[config.mk]
export PLATFORM = asap7
export DESIGN_NAME = pe_col_drain
export DESIGN_NICKNAME = d
export VERILOG_FILES = /design/src/rtl/pe_drain_pkg.sv /design/src/rtl/pe_drain_fifo.sv /design/src/rtl/pe_col_drain.sv
export SDC_FILE = /design/constraint.sdc
export NUM_CORES = 1
export LEC_CHECK = 0
export BUFFER_PORTS_ARGS = -buffer_cell BUFx4_ASAP7_75t_R
export CAP_MARGIN = 20
export CORE_ASPECT_RATIO = 1.1
export CORE_MARGIN = 1.2
export CORE_UTILIZATION = 57
export CORNER = WC
export CTS_CLUSTER_SIZE = 40
export DETAILED_ROUTE_END_ITERATION = 8
export GPL_TIMING_DRIVEN = 1
export PLACE_DENSITY = 0.8
export SLEW_MARGIN = 5
export SYNTH_ARGS = -nofsm -noshare
export SYNTH_HDL_FRONTEND = slang
export SYNTH_SLANG_ARGS = --single-unit
[constraint.sdc]
# times in ps, capacitances in fF
create_clock -name CLK -period 1355 [get_ports CLK]
set_input_delay 135.5 -clock CLK [delete_from_list [all_inputs] [get_ports CLK]]
set_output_delay 135.5 -clock CLK [all_outputs]
set_load 2 [all_outputs]
[src/rtl/pe_drain_pkg.sv]
// Shared constants and types for the PE column drain: widths, saturation bounds, lane index.
package pe_drain_pkg;

  localparam int unsigned DBITS      = 32;
  localparam int unsigned LANES      = 4;
  localparam int unsigned FIFO_DEPTH = 4;
  localparam int unsigned OUT_W      = 8;

  localparam int SAT_MAX = 127;
  localparam int SAT_MIN = -128;

  localparam int unsigned LANE_IDX_W = (LANES > 1) ? $clog2(LANES) : 1;

  typedef logic [LANE_IDX_W-1:0] lane_idx_t;

endpackage

[src/rtl/pe_drain_fifo.sv]
// Synchronous word FIFO for the drain path; drops a push when full and no pop coincides.
module pe_drain_fifo #(
  parameter int unsigned WIDTH = 32,
  parameter int unsigned DEPTH = 4
) (
  input  logic                       CLK,
  input  logic                       RST,
  input  logic                       push,
  input  logic [WIDTH-1:0]           push_data,
  input  logic                       out_ready,
  output logic [WIDTH-1:0]           out_data,
  output logic                       out_valid,
  output logic [$clog2(DEPTH):0]     count,
  output logic                       overflow
);

  localparam int unsigned PW = (DEPTH > 1) ? $clog2(DEPTH) : 1;
  localparam int unsigned CW = $clog2(DEPTH) + 1;

  logic [WIDTH-1:0] mem [DEPTH];
  logic [PW-1:0]    wr_ptr;
  logic [PW-1:0]    rd_ptr;
  logic             pop_c;
  logic             accept_c;
  logic [CW-1:0]    count_nxt;

  function automatic logic [PW-1:0] ptr_inc(input logic [PW-1:0] p);
    return (p == PW'(DEPTH - 1)) ? '0 : p + PW'(1);
  endfunction

  assign pop_c    = out_valid && out_ready;
  assign accept_c = push && ((count < CW'(DEPTH)) || pop_c);
  assign out_data = mem[rd_ptr];

  always_comb begin
    count_nxt = count;
    case ({accept_c, pop_c})
      2'b10:   count_nxt = count + CW'(1);
      2'b01:   count_nxt = count - CW'(1);
      default: count_nxt = count;
    endcase
  end

  always_ff @(posedge CLK or posedge RST) begin
    if (RST) begin
      for (int i = 0; i < int'(DEPTH); i++) mem[i] <= '0;
      wr_ptr    <= '0;
      rd_ptr    <= '0;
      count     <= '0;
      out_valid <= 1'b0;
      overflow  <= 1'b0;
    end else begin
      if (accept_c) begin
        mem[wr_ptr] <= push_data;
        wr_ptr      <= ptr_inc(wr_ptr);
      end
      if (pop_c) rd_ptr <= ptr_inc(rd_ptr);
      count     <= count_nxt;
      out_valid <= (count_nxt != '0);
      if (push && !accept_c) overflow <= 1'b1;
    end
  end

endmodule

[src/rtl/pe_col_drain.sv]
// Drains a PE column: round/shift/saturate each result to 8 bits, pack lanes into words, buffer in a FIFO.
// Optional macro PE_DRAIN_RELU_EN clamps negative results to zero before saturation.
module pe_col_drain
  import pe_drain_pkg::*;
#(
  parameter int unsigned DBITS      = pe_drain_pkg::DBITS,
  parameter int unsigned LANES      = pe_drain_pkg::LANES,
  parameter int unsigned FIFO_DEPTH = pe_drain_pkg::FIFO_DEPTH
) (
  input  logic                            CLK,
  input  logic                            RST,
  input  logic [DBITS-1:0]                in_c,
  input  logic                            in_valid,
  input  logic [3:0]                      in_shift,
  input  logic                            in_propagate,
  output logic [8*LANES-1:0]              out_data,
  output logic                            out_valid,
  input  logic                            out_ready,
  output logic [$clog2(FIFO_DEPTH):0]     fifo_count,
  output logic                            overflow
);

  localparam int unsigned WORD_W = OUT_W * LANES;
  localparam int unsigned EXT_W  = DBITS + 1;

  logic             s1_valid;
  logic [DBITS-1:0] s1_c;
  logic [3:0]       s1_shift;
  logic             s1_prop;

  logic signed [EXT_W-1:0] ext_c;
  logic signed [EXT_W-1:0] bias_c;
  logic signed [EXT_W-1:0] shr_c;
  logic signed [EXT_W-1:0] relu_c;
  logic [OUT_W-1:0]        res_c;

  lane_idx_t         lane_idx;
  lane_idx_t         lane_nxt;
  logic              last_prop;
  logic              prop_nxt;
  logic [WORD_W-1:0] word_q;
  logic [WORD_W-1:0] word_nxt;
  logic              push_c;
  logic [WORD_W-1:0] push_word_c;

  // Stage 1: capture the raw tail result
  always_ff @(posedge CLK or posedge RST) begin
    if (RST) begin
      s1_valid <= 1'b0;
      s1_c     <= '0;
      s1_shift <= '0;
      s1_prop  <= 1'b0;
    end else begin
      s1_valid <= in_valid;
      if (in_valid) begin
        s1_c     <= in_c;
        s1_shift <= in_shift;
        s1_prop  <= in_propagate;
      end
    end
  end

  // Round-half-up arithmetic shift at DBITS+1 bits, then clamp to a signed byte
  always_comb begin
    ext_c  = EXT_W'($signed(s1_c));
    bias_c = '0;
    if (s1_shift != 4'd0) bias_c = EXT_W'(1) << (s1_shift - 4'd1);
    shr_c  = (ext_c + bias_c) >>> s1_shift;
`ifdef PE_DRAIN_RELU_EN
    relu_c = (shr_c < 0) ? '0 : shr_c;
`else
    relu_c = shr_c;
`endif
    if (relu_c > $signed(EXT_W'(SAT_MAX)))      res_c = OUT_W'(SAT_MAX);
    else if (relu_c < $signed(EXT_W'(SAT_MIN))) res_c = OUT_W'(SAT_MIN);
    else                                        res_c = relu_c[OUT_W-1:0];
  end

  // Packer: a tile change flushes a partial word; the last lane completes one
  always_comb begin
    word_nxt    = word_q;
    lane_nxt    = lane_idx;
    prop_nxt    = last_prop;
    push_c      = 1'b0;
    push_word_c = '0;
    if (s1_valid) begin
      prop_nxt = s1_prop;
      if ((s1_prop != last_prop) && (lane_idx != '0)) begin
        push_c                = 1'b1;
        push_word_c           = word_q;
        word_nxt              = '0;
        word_nxt[OUT_W-1:0]   = res_c;
        lane_nxt              = lane_idx_t'(1);
      end else if (lane_idx == lane_idx_t'(LANES - 1)) begin
        push_c                                      = 1'b1;
        push_word_c                                 = word_q;
        push_word_c[int'(lane_idx)*OUT_W +: OUT_W]  = res_c;
        word_nxt                                    = '0;
        lane_nxt                                    = '0;
      end else begin
        word_nxt[int'(lane_idx)*OUT_W +: OUT_W] = res_c;
        lane_nxt                                = lane_idx + lane_idx_t'(1);
      end
    end
  end

  always_ff @(posedge CLK or posedge RST) begin
    if (RST) begin
      word_q    <= '0;
      lane_idx  <= '0;
      last_prop <= 1'b0;
    end else begin
      word_q    <= word_nxt;
      lane_idx  <= lane_nxt;
      last_prop <= prop_nxt;
    end
  end

  pe_drain_fifo #(
    .WIDTH (WORD_W),
    .DEPTH (FIFO_DEPTH)
  ) u_fifo (
    .CLK       (CLK),
    .RST       (RST),
    .push      (push_c),
    .push_data (push_word_c),
    .out_ready (out_ready),
    .out_data  (out_data),
    .out_valid (out_valid),
    .count     (fifo_count),
    .overflow  (overflow)
  );

endmodule

# Word-level counts from Yosys, hierarchy flattened

Cells that the tools add are included.

Bits in registers: 210
Input port bits: 41

Shift operators: 4
Bitwise logic cells: 2
Eq/ne operators: 6
Add/subtract/negate cells: 8
Multiplexer cells: 23
Reduce and logical (&&, ||, !) cells: 10
Magnitude comparators: 6

Operator list:

| kind                    | count |
|---|---|
| $mux 32                 | 8 |
| $bwmux 128              | 1 |
| $bmux 32 s2             | 1 |
| $demux 32 s2            | 1 |
| $neg 5->34              | 1 |
| $shift 8x34->32 const A | 1 |
| $shiftx 8x34->32        | 1 |
| $add 32x33->33          | 1 |
| $gt 33x8->1 const B     | 1 |
| $lt 33x8->1 const B     | 1 |
| $mux 33                 | 1 |
| $shl 1x4->33 const A    | 1 |
| $sshr 33x4->33          | 1 |
| $bwmux 32               | 1 |
| $mux 8                  | 2 |
| $eq 2x2->1 const B      | 4 |
| $mux 2                  | 4 |
| $add 2x1->2 const B     | 3 |
| $ge 3x3->1 const B      | 2 |
| $not 2->3               | 2 |
| $pmux 3 s2              | 1 |
| $logic_and 1x1->1       | 5 |
| $reduce_bool 4->1       | 1 |
| $sub 4x1->4 const B     | 1 |
| 11 further kinds        | 13 |

# Depth between registers and ports, before layout

Gate-level depths: netlist of run 1.

Word-level depth: 14
Mapped depth: 25
Depth with buffers taken out: 18

# By module

A second synthesis of run 1 with hierarchy kept.

Cell total of the unflattened synthesis: 1831
Area total of the unflattened synthesis: 239.476 um2

By module, submodules not included:

| module        | times used | sequential area each (um2) | area each (um2) | cells each |
|---|---|---|---|---|
| pe_col_drain  | 1          | 27.673                     | 128.668         | 1061 |
| pe_drain_fifo | 1          | 51.934                     | 110.808         | 770 |

# Worst setup path before layout of run 1

No wires, ideal clock.

Kind: reg-to-reg
Start: register s1_shift[1]
End: register u_fifo.mem[30] (netlist name)
Setup slack: -1.2 ps
Data arrival time: 1322.1 ps
Period minus slack after synthesis: 1356.2 ps
Stages on the path, launching flop included: 25
Cell sequence: DFFASRHQNx1 > BUFx6f > BUFx6f > BUFx3 > BUFx2 > BUFx2 > BUFx2 > BUFx2 > OR3x1 > FAx1 > INVx1 > OR5x1 > AO22x1 > AOI211x1 > AOI221x1 > BUFx6f > OR4x1 > OA211x2 > AO22x1 > OA21x2 > OR4x1 > OR4x1 > OR4x1 > NAND3x1 > AO21x2

Word-level cells in the longest chain between the ends: 14
Elaborated cells on any way between the ends: 16
Those cells by class: add/sub: 2; order compare: 2; shift: 3; mux: 8; reduce/logical: 1

RTL lines:

| element                         | line                | text |
|---|---|---|
| from (decl)                     | pe_col_drain.sv:28  | `logic [3:0] s1_shift;` |
| from (signal assigned)          | pe_col_drain.sv:57  | `s1_shift <= in_shift;` |
| $sub 4x1->4                     | pe_col_drain.sv:67  | `if (s1_shift != 4'd0) bias_c = EXT_W'(1) << (s1_shift - 4'd1);` |
| $shl 1x4->33                    | pe_col_drain.sv:67  |  |
| $mux 33                         | pe_col_drain.sv:67  |  |
| $add 32x33->33                  | pe_col_drain.sv:68  | `shr_c = (ext_c + bias_c) >>> s1_shift;` |
| $sshr 33x4->33 *                | pe_col_drain.sv:68  |  |
| $lt 33x8->1                     | pe_col_drain.sv:75  | `else if (relu_c < $signed(EXT_W'(SAT_MIN))) res_c = OUT_W'(SAT_MIN);` |
| $mux 8                          | pe_col_drain.sv:75  |  |
| $mux 8 *                        | pe_col_drain.sv:74  | `if (relu_c > $signed(EXT_W'(SAT_MAX))) res_c = OUT_W'(SAT_MAX);` |
| $shiftx 8x34->32 *              | pe_col_drain.sv:97  | `push_word_c[int'(lane_idx)*OUT_W +: OUT_W] = res_c;` |
| $bwmux 32 *                     | pe_col_drain.sv:97  |  |
| $mux 32 *                       | pe_col_drain.sv:94  | `end else if (lane_idx == lane_idx_t'(LANES - 1)) begin` |
| $mux 32 *                       | pe_col_drain.sv:88  | `if ((s1_prop != last_prop) && (lane_idx != '0)) begin` |
| $mux 32 *                       | pe_col_drain.sv:86  | `if (s1_valid) begin` |
| $bwmux 128 *                    | pe_drain_fifo.sv:54 | `mem[wr_ptr] <= push_data;` |
| to (signal, indexed assignment) | pe_drain_fifo.sv:54 |  |
| to (decl)                       | pe_drain_fifo.sv:20 | `logic [WIDTH-1:0] mem [DEPTH];` |

Mark *: on every way between the ends. The rest lies on a longest branch, timed or not.
A chain may end at the register's enable or synchronous reset.

# Worst setup path in the final report of run 1

Start: register s1_shift[2]
End: register u_fifo.mem[29] (netlist name)

Same word-level chain as after synthesis.

==> impl_metrics.json, run 1 <==
{
  "cap_violations": 0,
  "wl_per_cell_um": 2.30,
  "clock_sinks": 210,
  "ys.flop_type": "DFFASRHQNx1",
  "slew_headroom_pct": 19.1,
  "core_area_um2": 406,
  "leakage_nw": 2490,
  "powerDensity_nw_per_um2": 2710,
  "numCtsBuffers": 26,
  "peakVddDrop_uv": 1470,
  "worstMarginPinSlew_ps": 259,
  "path_clk_slew_ps": 24,
  "hold_viol": 0,
  "slowest_delay_ps": 136,
  "dieHeight_um": 23.7,
  "crit_family": "simple AND/OR/NAND/NOR gates",
  "num_vias": 17582,
  "synth_area_per_cell_um2": 0.129,
  "die_area_um2": 514,
  "io_pins": 78,
  "skew_ps": 11.7,
  "setup_tns_ps": 0,
  "status": "completed",
  "clk_latency_ps": 147,
  "drt_pass1_iterations": 4,
  "place_inst": 2145,
  "tritoncts": "done",
  "synth_seq_cells": 210,
  "postCtsSetupBuffers": 0,
  "grt.total_usage_pct": 11.5,
  "place_congestion": 0.616,
  "start_kind": "flip-flop",
  "max_freq_mhz": 812,
  "placed_cell_area_um2": 247,
  "grt_pass1_wl_um": 7990,
  "areaGrowthSynthToFinish_pct": 8.80,
  "hold_ws_ps": 29.8,
  "period_minus_slack_ps": 1232,
  "ys_warn_count": 1,
  "async_reset_ff_share_pct": 100,
  "cp_num_buf_inv": 1,
  "fillers": 2096,
  "rsz0062_at_grt": "false",
  "start_util_pct": 57.7,
  "synthDistinctLibCells": 48,
  "detail_route.wirelength_um": 5040,
  "htreeDepth": 1,
  "vias_per_cell": 8.02,
  "hp-class": "in2reg",
  "port_buffers": 77,
  "crit_type": "reg2reg",
  "num-nets-final": 2061,
  "grt_pass1_vias": 15906,
  "grt_overflow": 0,
  "crit_chain": "BUFx3 -> NOR2x1 -> NAND2x1 -> OAI21x1 -> NAND2x1 -> OA31x2 -> XNOR2x2 -> AOI211x1 -> AO32x1 -> AOI221x1 -> OA21x2 -> OR4x1 -> OR4x1 -> OR4x1 -> NAND3x1 -> AO21x2",
  "place_ws_ps": 157,
  "rows": 78,
  "arrival_ps": 1343,
  "finalWorstSetupSlack_ps": 123,
  "die_w_um": 21.7,
  "crit_top_cell": "OR4x1",
  "drtAntennaViolNets": 0,
  "drv_slew": 0,
  "drive_gt1_share_pct": 27.4,
  "finalSetupViolations": 0,
  "hpwlAfterDp_um": 3580,
  "grt_max_degree": 81,
  "post-route-drc-count": 0,
  "syn_area_um2": 234,
  "finalInstanceArea_um2": 255,
  "clockRootBuffer": "BUFx4",
  "cp-end-kind": "flip-flop",
  "fin_cells": 2193,
  "diodes": 0,
  "worstPathMaxFanout": 49,
  "synthCells": 1818,
  "cpMaxStageDelayCell": "OA31x2",
  "drt-initial-drc-count": 415,
  "ys_seq_area_share_pct": 34.0,
  "cts_buffer_depth": 3,
  "min_period_over_period_pct": 90.9,
  "critical_path_required_ps": 1466
}
synth_stat cells (38+ instances only):
cell type	number	area share [%]
AND2x2	126	4.7
AND3x1	48	1.8
AO21x1	257	9.6
BUFx2	125	3.9
DFFASRHQNx1	210	34
INVx1	144	2.7
NAND2x1	121	4.5
NOR2x1	178	6.6
OA211x2	68	3.4
OA21x2	77	3.4
OR2x2	38	1.4
OR3x1	66	2.5
OR4x1	47	2.0
metrics by stage:
step                util [%]  total power [mW]
floorplan                  -             0.501
global placement        60.9             0.557
detailed placement      60.9             0.561
CTS                     62.8             0.691
global route            62.8             0.716
finish                  62.8             0.691
logic make-up (layout without fill, tap and decap cells):
group | after synthesis | count (layout) | share of synthesized area [%]
adders and majority gates | 2 | 2 | 0.174
and+or+nand+nor | 681 | 681 | 26.7
other | 1 | 210 | 0.0187
DFF | 210 | 210 | 34.0
xor gates and xnor gates | 29 | 29 | 1.99
buffers and inverters | 286 | 296 | 7.35
AOI/OAI and AO/OA | 609 | 609 | 29.8
routing by layer:
layer	part of all wire [%]	wire, um	up-vias	GRT usage, %
M3	54	2740	1182	26.7
M6	0	0	0	0
M7	0	0	-	0
M4	10	517	108	1.88
M5	2.4	119	0	2.05
M2	33	1660	9717	24.8
M1	-	-	6575	-
cell usage in the layout (no fill, tap or decap), drive strengths merged, types with 3 or more instances in the layout:
master,instances
AO21,271
DFFASRHQN,210
TIEHI,210
NOR2,179
INV,149
BUF,147
AND2,126
NAND2,121
OA21,77
OA211,68
OR3,66
AND3,48
OR4,47
OR2,39
AO22,30
XNOR2,28
OAI21,25
AND4,22
AO221,20
OA31,19
AOI21,17
AOI211,17
AO32,15
AO31,13
AOI221,10
OR5,9
NAND3,9
NOR3,9
AOI22,7
AND5,6
OA22,5
AO211,3
OA33,3
OAI22,3
flip-flops by register name, summed over array words and instances, names as in the netlist:
signal	cells
u_fifo.mem	128
s1_c	32
word_q	32
s1_shift	4
u_fifo.count	3
lane_idx	2
u_fifo.rd_ptr	2
u_fifo.wr_ptr	2
last_prop	1
s1_prop	1
s1_valid	1
u_fifo.out_valid	1
u_fifo.overflow	1
layout make-up:
cell class	count	area, um2	area share [%]
Clock inverter	2	0.175	0.0687
Tap cell	156	4.55	1.79
Tie cell	210	9.19	3.61
Multi-Input combinational cell	1321	137	53.9
Clock buffer	45	7.13	2.80
Sequential cell	210	79.6	31.2
Timing Repair Buffer	102	10.2	4.02
Inverter	147	6.59	2.59
power breakdown:
part | switching, mW | internal [mW]
clock | 0.0517 | 0.0783
sequential | 0.0368 | 0.183
combinational | 0.168 | 0.170
worst register-to-register path, stage delays in order (launching register included):
cell and delay, ps:
DFFASRHQNx1 108, BUFx3 116, NOR2x1 123, NAND2x1 60, OAI21x1 29, NAND2x1 47, OA31x2 137, XNOR2x2 86
AOI211x1 51, AO32x1 64, AOI221x1 40, OA21x2 62, OR4x1 66, OR4x1 67, OR4x1 60, NAND3x1 38
AO21x2 41
final timing paths:
check	start	end	depth (start not counted)	slack, ps
worst max-delay path	s1_shift[2]	u_fifo.mem[29]	16	123
worst min-delay path	in_valid	s1_valid	2	30
max in group asynchronous	RST	u_fifo.rd_ptr[0]	4	954
worst min register to register	word_q[29]	word_q[29]	1	91
worst max register to register	s1_shift[2]	u_fifo.mem[29]	16	123
min in group asynchronous	RST	u_fifo.mem[102]	2	48
what timing repair did:
| action | 4_1_cts | 5_1_grt |
|---|---|---|
| hold endpoints to repair | 1 | 0 |
| gates resized for setup | 0 | 0 |
| hold buffers | 1 | 0 |
Power figures use the tool's default switching activity.
==> run 2: changes to the inputs <==
--- a/config.mk
+++ b/config.mk
@@ -5,6 +5,7 @@
 export SDC_FILE = /design/constraint.sdc
 export NUM_CORES = 1
 export LEC_CHECK = 0
+export ABC_AREA = 1
 export BUFFER_PORTS_ARGS = -buffer_cell BUFx4_ASAP7_75t_R
 export CAP_MARGIN = 20
 export CORE_ASPECT_RATIO = 1.1
==> impl_metrics.json, run 2 <==
{
  "cpMaxStageDelayCell": "DFFASRHQNx1",
  "clock_sinks": 210,
  "synth_most_common_cell": "OAI21x1",
  "synthDistinctLibCells": 39,
  "worstMarginPinSlew_ps": 299,
  "rows": 75,
  "r2r_start": "s1_shift[3]",
  "grt_max_degree": 98,
  "io_pins": 78,
  "place_congestion": 0.606,
  "layout_commonest_cell": "OAI21x1",
  "num_vias": 15375,
  "reg2reg_to": "u_fifo.mem[122]",
  "ys_top_cells_by_area": "DFFASRHQNx1 37%, OAI21x1 13%, AOI21x1 8.3%, AO21x1 8.2%, NOR2x1 6.1%",
  "skew_ps": 16.4,
  "dieHeight_um": 22.9,
  "hp-class": "in2async",
  "clockRootBuffer": "BUFx4",
  "grt.total_usage_pct": 11.3,
  "powerDensity_nw_per_um2": 2900,
  "r2r_slack_ps": 124,
  "reg_top3": "u_fifo.mem x128, s1_c x32, word_q x32",
  "arrival_ps": 1359,
  "drt_pass1_iterations": 4,
  "ys_warn_count": 1,
  "slowest_delay_ps": 163,
  "grt_pass1_wl_um": 7240,
  "crit_family": "simple AND/OR/NAND/NOR gates",
  "drtAntennaViolNets": 0,
  "wl_per_cell_um": 2.18,
  "hpwlAfterDp_um": 3270,
  "tritoncts": "done",
  "async_reset_ff_share_pct": 100,
  "synth_area_per_cell_um2": 0.132,
  "syn_area_um2": 218,
  "crit_chain": "INVx4 -> NOR2x1 -> NAND3x1 -> NAND2x2 -> NOR2x2 -> INVx1 -> OAI21x1 -> OAI21x1 -> AOI21x1 -> NAND2x2 -> NAND2x2 -> NOR2x1 -> AOI21x1 -> NAND2x1 -> NAND2x1 -> AOI21x1 -> NOR2x1 -> AND3x1 -> NAND3x1 -> OAI21x1 -> OAI21x1 -> AOI21x1 -> AOI21x1",
  "hold_viol": 0,
  "worstPathMaxFanout": 15,
  "startpoint": "s1_shift[3]",
  "cts_resized": 0,
  "postCtsSetupBuffers": 0,
  "multiInputGateArea_um2": 123,
  "max_freq_mhz": 812,
  "setup_tns_ps": 0,
  "critical_path_required_ps": 1483,
  "die_w_um": 21.0,
  "cts_buffer_depth": 3,
  "diodes": 0,
  "fillers": 1931,
  "ys.flop_type": "DFFASRHQNx1",
  "netlist_top_cells_count": "245 x OAI21x1, 210 x DFFASRHQNx1, 204 x AO21x1, 155 x AOI21x1, 152 x NOR2x1",
  "port_buffers": 77,
  "synthCells": 1647,
  "start_util_pct": 57.9,
  "status": "completed",
  "synth_area_leader_cell": "DFFASRHQNx1",
  "crit_type": "reg2reg",
  "slew_headroom_pct": 6.71,
  "vias_per_cell": 7.50,
  "post-route-drc-count": 0,
  "htreeDepth": 1,
  "num-nets-final": 1924,
  "peakVddDrop_uv": 1200,
  "largest_reg_flops": 128,
  "clk_latency_ps": 153,
  "utilization_pct": 63.9,
  "final_cell_mix": "245 x OAI21x1, 210 x DFFASRHQNx1, 210 x TIEHIx1",
  "synth_seq_cells": 210,
  "detail_route.wirelength_um": 4470,
  "finalSetupViolations": 0,
  "cp-end-kind": "flip-flop",
  "min_period_over_period_pct": 90.9,
  "drt-initial-drc-count": 343,
  "start_kind": "flip-flop",
  "drv_slew": 0,
  "die_area_um2": 482,
  "drive_gt1_share_pct": 14.6,
  "regMostFlops": "u_fifo.mem",
  "numCtsBuffers": 28,
  "cp_num_buf_inv": 2,
  "synth_top_area_share_pct": 36.6,
  "path_clk_slew_ps": 24,
  "core_area_um2": 376,
  "ff_latch_area_um2": 79.6,
  "areaGrowthSynthToFinish_pct": 10.4,
  "reg2regPathDepth": 23,
  "period_minus_slack_ps": 1231,
  "rsz0062_at_grt": "false",
  "grt_overflow": 0,
  "ys_seq_area_share_pct": 36.6,
  "postCtsHoldBufs": 0,
  "crit_top_cell": "AOI21x1",
  "cap_violations": 0,
  "leakage_nw": 2250,
  "grt_pass1_vias": 14115
}
==> run 2: cell count changes after synthesis, sizes merged, moves of 47 or more <==
cell | before | now
AND2 | 126 | 52
AO21 | 271 | 204
AOI21 | 17 | 155
OA21 | 77 | 11
OA211 | 68 | 1
OAI21 | 25 | 245
OR4 | 47 | 0
==> run 2: through the flow <==
step,hold slack [ps],power (mW),std cells,cell area (um2),worst slack (ps)
after global placement,79.7,0.553,2001,232,165
after CTS,15.4,0.697,2051,240,134
after floorplan,77.6,0.491,1856,227,204
after detailed placement,80.7,0.558,2001,232,150
after global routing,6.69,0.722,2051,240,65.6
final,17.6,0.696,2051,240,124
==> run 2: cells by family after synthesis <==
kind of cell	after synthesis	share of synthesized area, %
adders and majority gates	2	0.187
other	1	0.0201
buffers and inverters	246	7.00
AOI/OAI and AO/OA	628	30.9
xor gates and xnor gates	20	1.47
and+or+nand+nor	540	23.8
DFF	210	36.6
==> run 2: area by class of cell <==
type | count | area share (%)
multi-input cells | 1190 | 51.1
flip-flops and latches | 210 | 33.1
repair buffers | 99 | 4.02
tie cells | 210 | 3.82
clock buffers | 47 | 3.23
inverters | 142 | 2.74
well taps | 150 | 1.82
clock inverters | 3 | 0.121
==> run 2: power by group <==
part           internal [mW]  switching [mW]
combinational          0.146           0.168
sequential             0.196          0.0435
clock                 0.0870          0.0532
==> run 2: how the worst max path moves through the flow <==
stage / endpoint / slack [ps] / cells after the start
6_report: u_fifo.mem[122] / 124 / 23
5_1_grt: u_fifo.mem[122] / 66 / 23
4_1_cts: u_fifo.mem[58] / 134 / 23
3_5_place_dp: u_fifo.mem[122] / 150 / 23
3_3_place_gp: u_fifo.mem[122] / 165 / 23
2_1_floorplan: lane_idx[0] / 204 / 1
==> run 2: routing by layer <==
layer	share of wire [%]	GRT usage (%)	wire length [um]	vias to the layer above
M7	0	0	0	-
M6	0	0	0	0
M5	2.1	1.81	93	0
M4	10	1.89	457	104
M3	55	25.4	2450	946
M2	33	25.5	1470	8534
M1	-	-	-	5791
==> run 3: changes to the inputs <==
--- a/config.mk
+++ b/config.mk
@@ -8,7 +8,6 @@
 export ABC_AREA = 1
 export BUFFER_PORTS_ARGS = -buffer_cell BUFx4_ASAP7_75t_R
 export CAP_MARGIN = 20
-export CORE_ASPECT_RATIO = 1.1
 export CORE_MARGIN = 1.2
 export CORE_UTILIZATION = 57
 export CORNER = WC
==> impl_metrics.json, run 3 (synthesis gave the netlist of run 2 again) <==
{
  "worstMarginPinSlew_ps": 275,
  "postCtsSetupBuffers": 0,
  "leakage_nw": 2220,
  "skew_ps": 14.3,
  "clockRootBuffer": "BUFx4",
  "tritoncts": "done",
  "grt_pass1_wl_um": 7320,
  "die_area_um2": 482,
  "hpwlAfterDp_um": 3270,
  "drive_gt1_share_pct": 14.3,
  "wl_m4_um": 442,
  "min_period_over_period_pct": 91.4,
  "start_util_pct": 58.3,
  "path_clk_slew_ps": 24,
  "rsz0062_at_grt": "false",
  "drt-initial-drc-count": 423,
  "areaGrowthSynthToFinish_pct": 9.50,
  "rows": 71,
  "detail_route.wirelength_um": 4520,
  "num_vias": 15265,
  "regMostFlops": "u_fifo.mem",
  "port_buffers": 77,
  "htreeDepth": 1,
  "drv_slew": 0,
  "utilization_pct": 63.8,
  "die_w_um": 21.9,
  "drtAntennaViolNets": 0,
  "io_pins": 78,
  "final_cell_mix": "245 x OAI21x1, 210 x DFFASRHQNx1, 210 x TIEHIx1",
  "dieHeight_um": 21.9,
  "wl_m3_um": 2450,
  "core_area_um2": 374,
  "postCtsHoldBufs": 0,
  "cp-end-kind": "flip-flop",
  "start_kind": "flip-flop",
  "peakVddDrop_uv": 1200,
  "grt_max_degree": 100,
  "drt_pass1_iterations": 4,
  "critical_path_required_ps": 1487,
  "place_congestion": 0.593,
  "diodes": 0,
  "grt_overflow": 0,
  "crit_type": "reg2reg",
  "numCtsBuffers": 27,
  "cap_violations": 0,
  "cts_resized": 0,
  "num-nets-final": 1922,
  "finalSetupViolations": 0,
  "wl_per_cell_um": 2.22,
  "arrival_ps": 1371,
  "hp-class": "in2reg",
  "cts_buffer_depth": 3,
  "status": "completed",
  "placed_cell_area_um2": 232,
  "wl_m2_um": 1550,
  "fillers": 1973,
  "layout_commonest_cell": "OAI21x1",
  "reg_top3": "u_fifo.mem x128, s1_c x32, word_q x32",
  "post-route-drc-count": 0,
  "hold_viol": 0,
  "grt.total_usage_pct": 11.4,
  "finalInstanceArea_um2": 238,
  "powerDensity_nw_per_um2": 2840,
  "clock_sinks": 210,
  "clk_latency_ps": 155,
  "max_freq_mhz": 807,
  "fin_cells": 2035,
  "grt_pass1_vias": 14085,
  "period_minus_slack_ps": 1239,
  "setup_tns_ps": 0,
  "worstPathMaxFanout": 22,
  "slew_headroom_pct": 14.2,
  "largest_reg_flops": 128,
  "vias_per_cell": 7.50,
  "place_inst": 1992
}
## run 3: changes by cell type in the layout (fill, tap and decap cells not counted)
cell | previous run | this run
BUFx10 | 4 | 1
BUFx8 | 33 | 30
BUFx2 | 22 | 21
BUFx24 | 1 | 0
INVx3 | 1 | 2
INVx4 | 4 | 3
## run 3: path summary, 6_finish.rpt
path	startpoint	to	slack [ps]	depth (start not counted)
worst max-delay path	s1_shift[3]	u_fifo.mem[27]	116	23
worst min-delay path	in_c[19]	s1_c[19]	21	2
worst max register to register	s1_shift[3]	u_fifo.mem[27]	116	23
worst min register to register	u_fifo.mem[33]	u_fifo.mem[33]	80	1
max in group asynchronous	RST	u_fifo.mem[87]	1100	3
min in group asynchronous	RST	u_fifo.mem[45]	27	2
## run 3: metal layers
layer,GRT usage (%),vias up,share of wire (%)
M6,0,0,0
M5,1.55,2,1.9
M1,-,5781,-
M3,25.4,887,54
M7,0,-,0
M4,2.18,92,9.8
M2,26.0,8503,34
## run 3: worst max-delay path: stages (launching register included)
cell and delay, ps:
DFFASRHQNx1 103, BUFx2 121, NOR2x2 92, NAND3x1 48, NAND2x1 37, NOR2x1 38
NAND2x1 30, NOR2x1 25, OAI21x1 45, AOI21x1 63, NAND2x2 33, NAND2x2 60
NOR2x1 43, AOI21x1 49, NAND2x1 31, NAND2x1 25, AOI21x1 35, NOR2x1 23
AND3x1 44, NAND3x1 19, OAI21x1 81, OAI21x1 71, AOI21x1 56, AOI21x1 25
## run 3: final cells by class
cell class	count	area [um2]	share of cell area, %
well taps	142	4.14	1.74
repair buffers	98	9.59	4.02
multi-input cells	1190	123	51.5
inverters	142	6.58	2.76
clock inverters	3	0.277	0.116
clock buffers	40	6.20	2.60
flip-flops and latches	210	79.6	33.4
tie cells	210	9.19	3.85
## run 3: metrics by stage
step / hold slack (ps) / setup WS, ps / power [mW]
floorplan: 77.6 / 204 / 0.491
CTS: 15.5 / 118 / 0.677
finish: 21.1 / 116 / 0.676
detailed placement: 81.1 / 128 / 0.559
global placement: 79.9 / 152 / 0.554
global route: 4.62 / 64.4 / 0.702
## run 3: power by group
part           switching (mW)  leakage, nW  internal [mW]  total, mW
logic                   0.167         1640          0.146      0.315
registers              0.0450          462          0.196      0.242
clock network          0.0516          118         0.0683      0.120
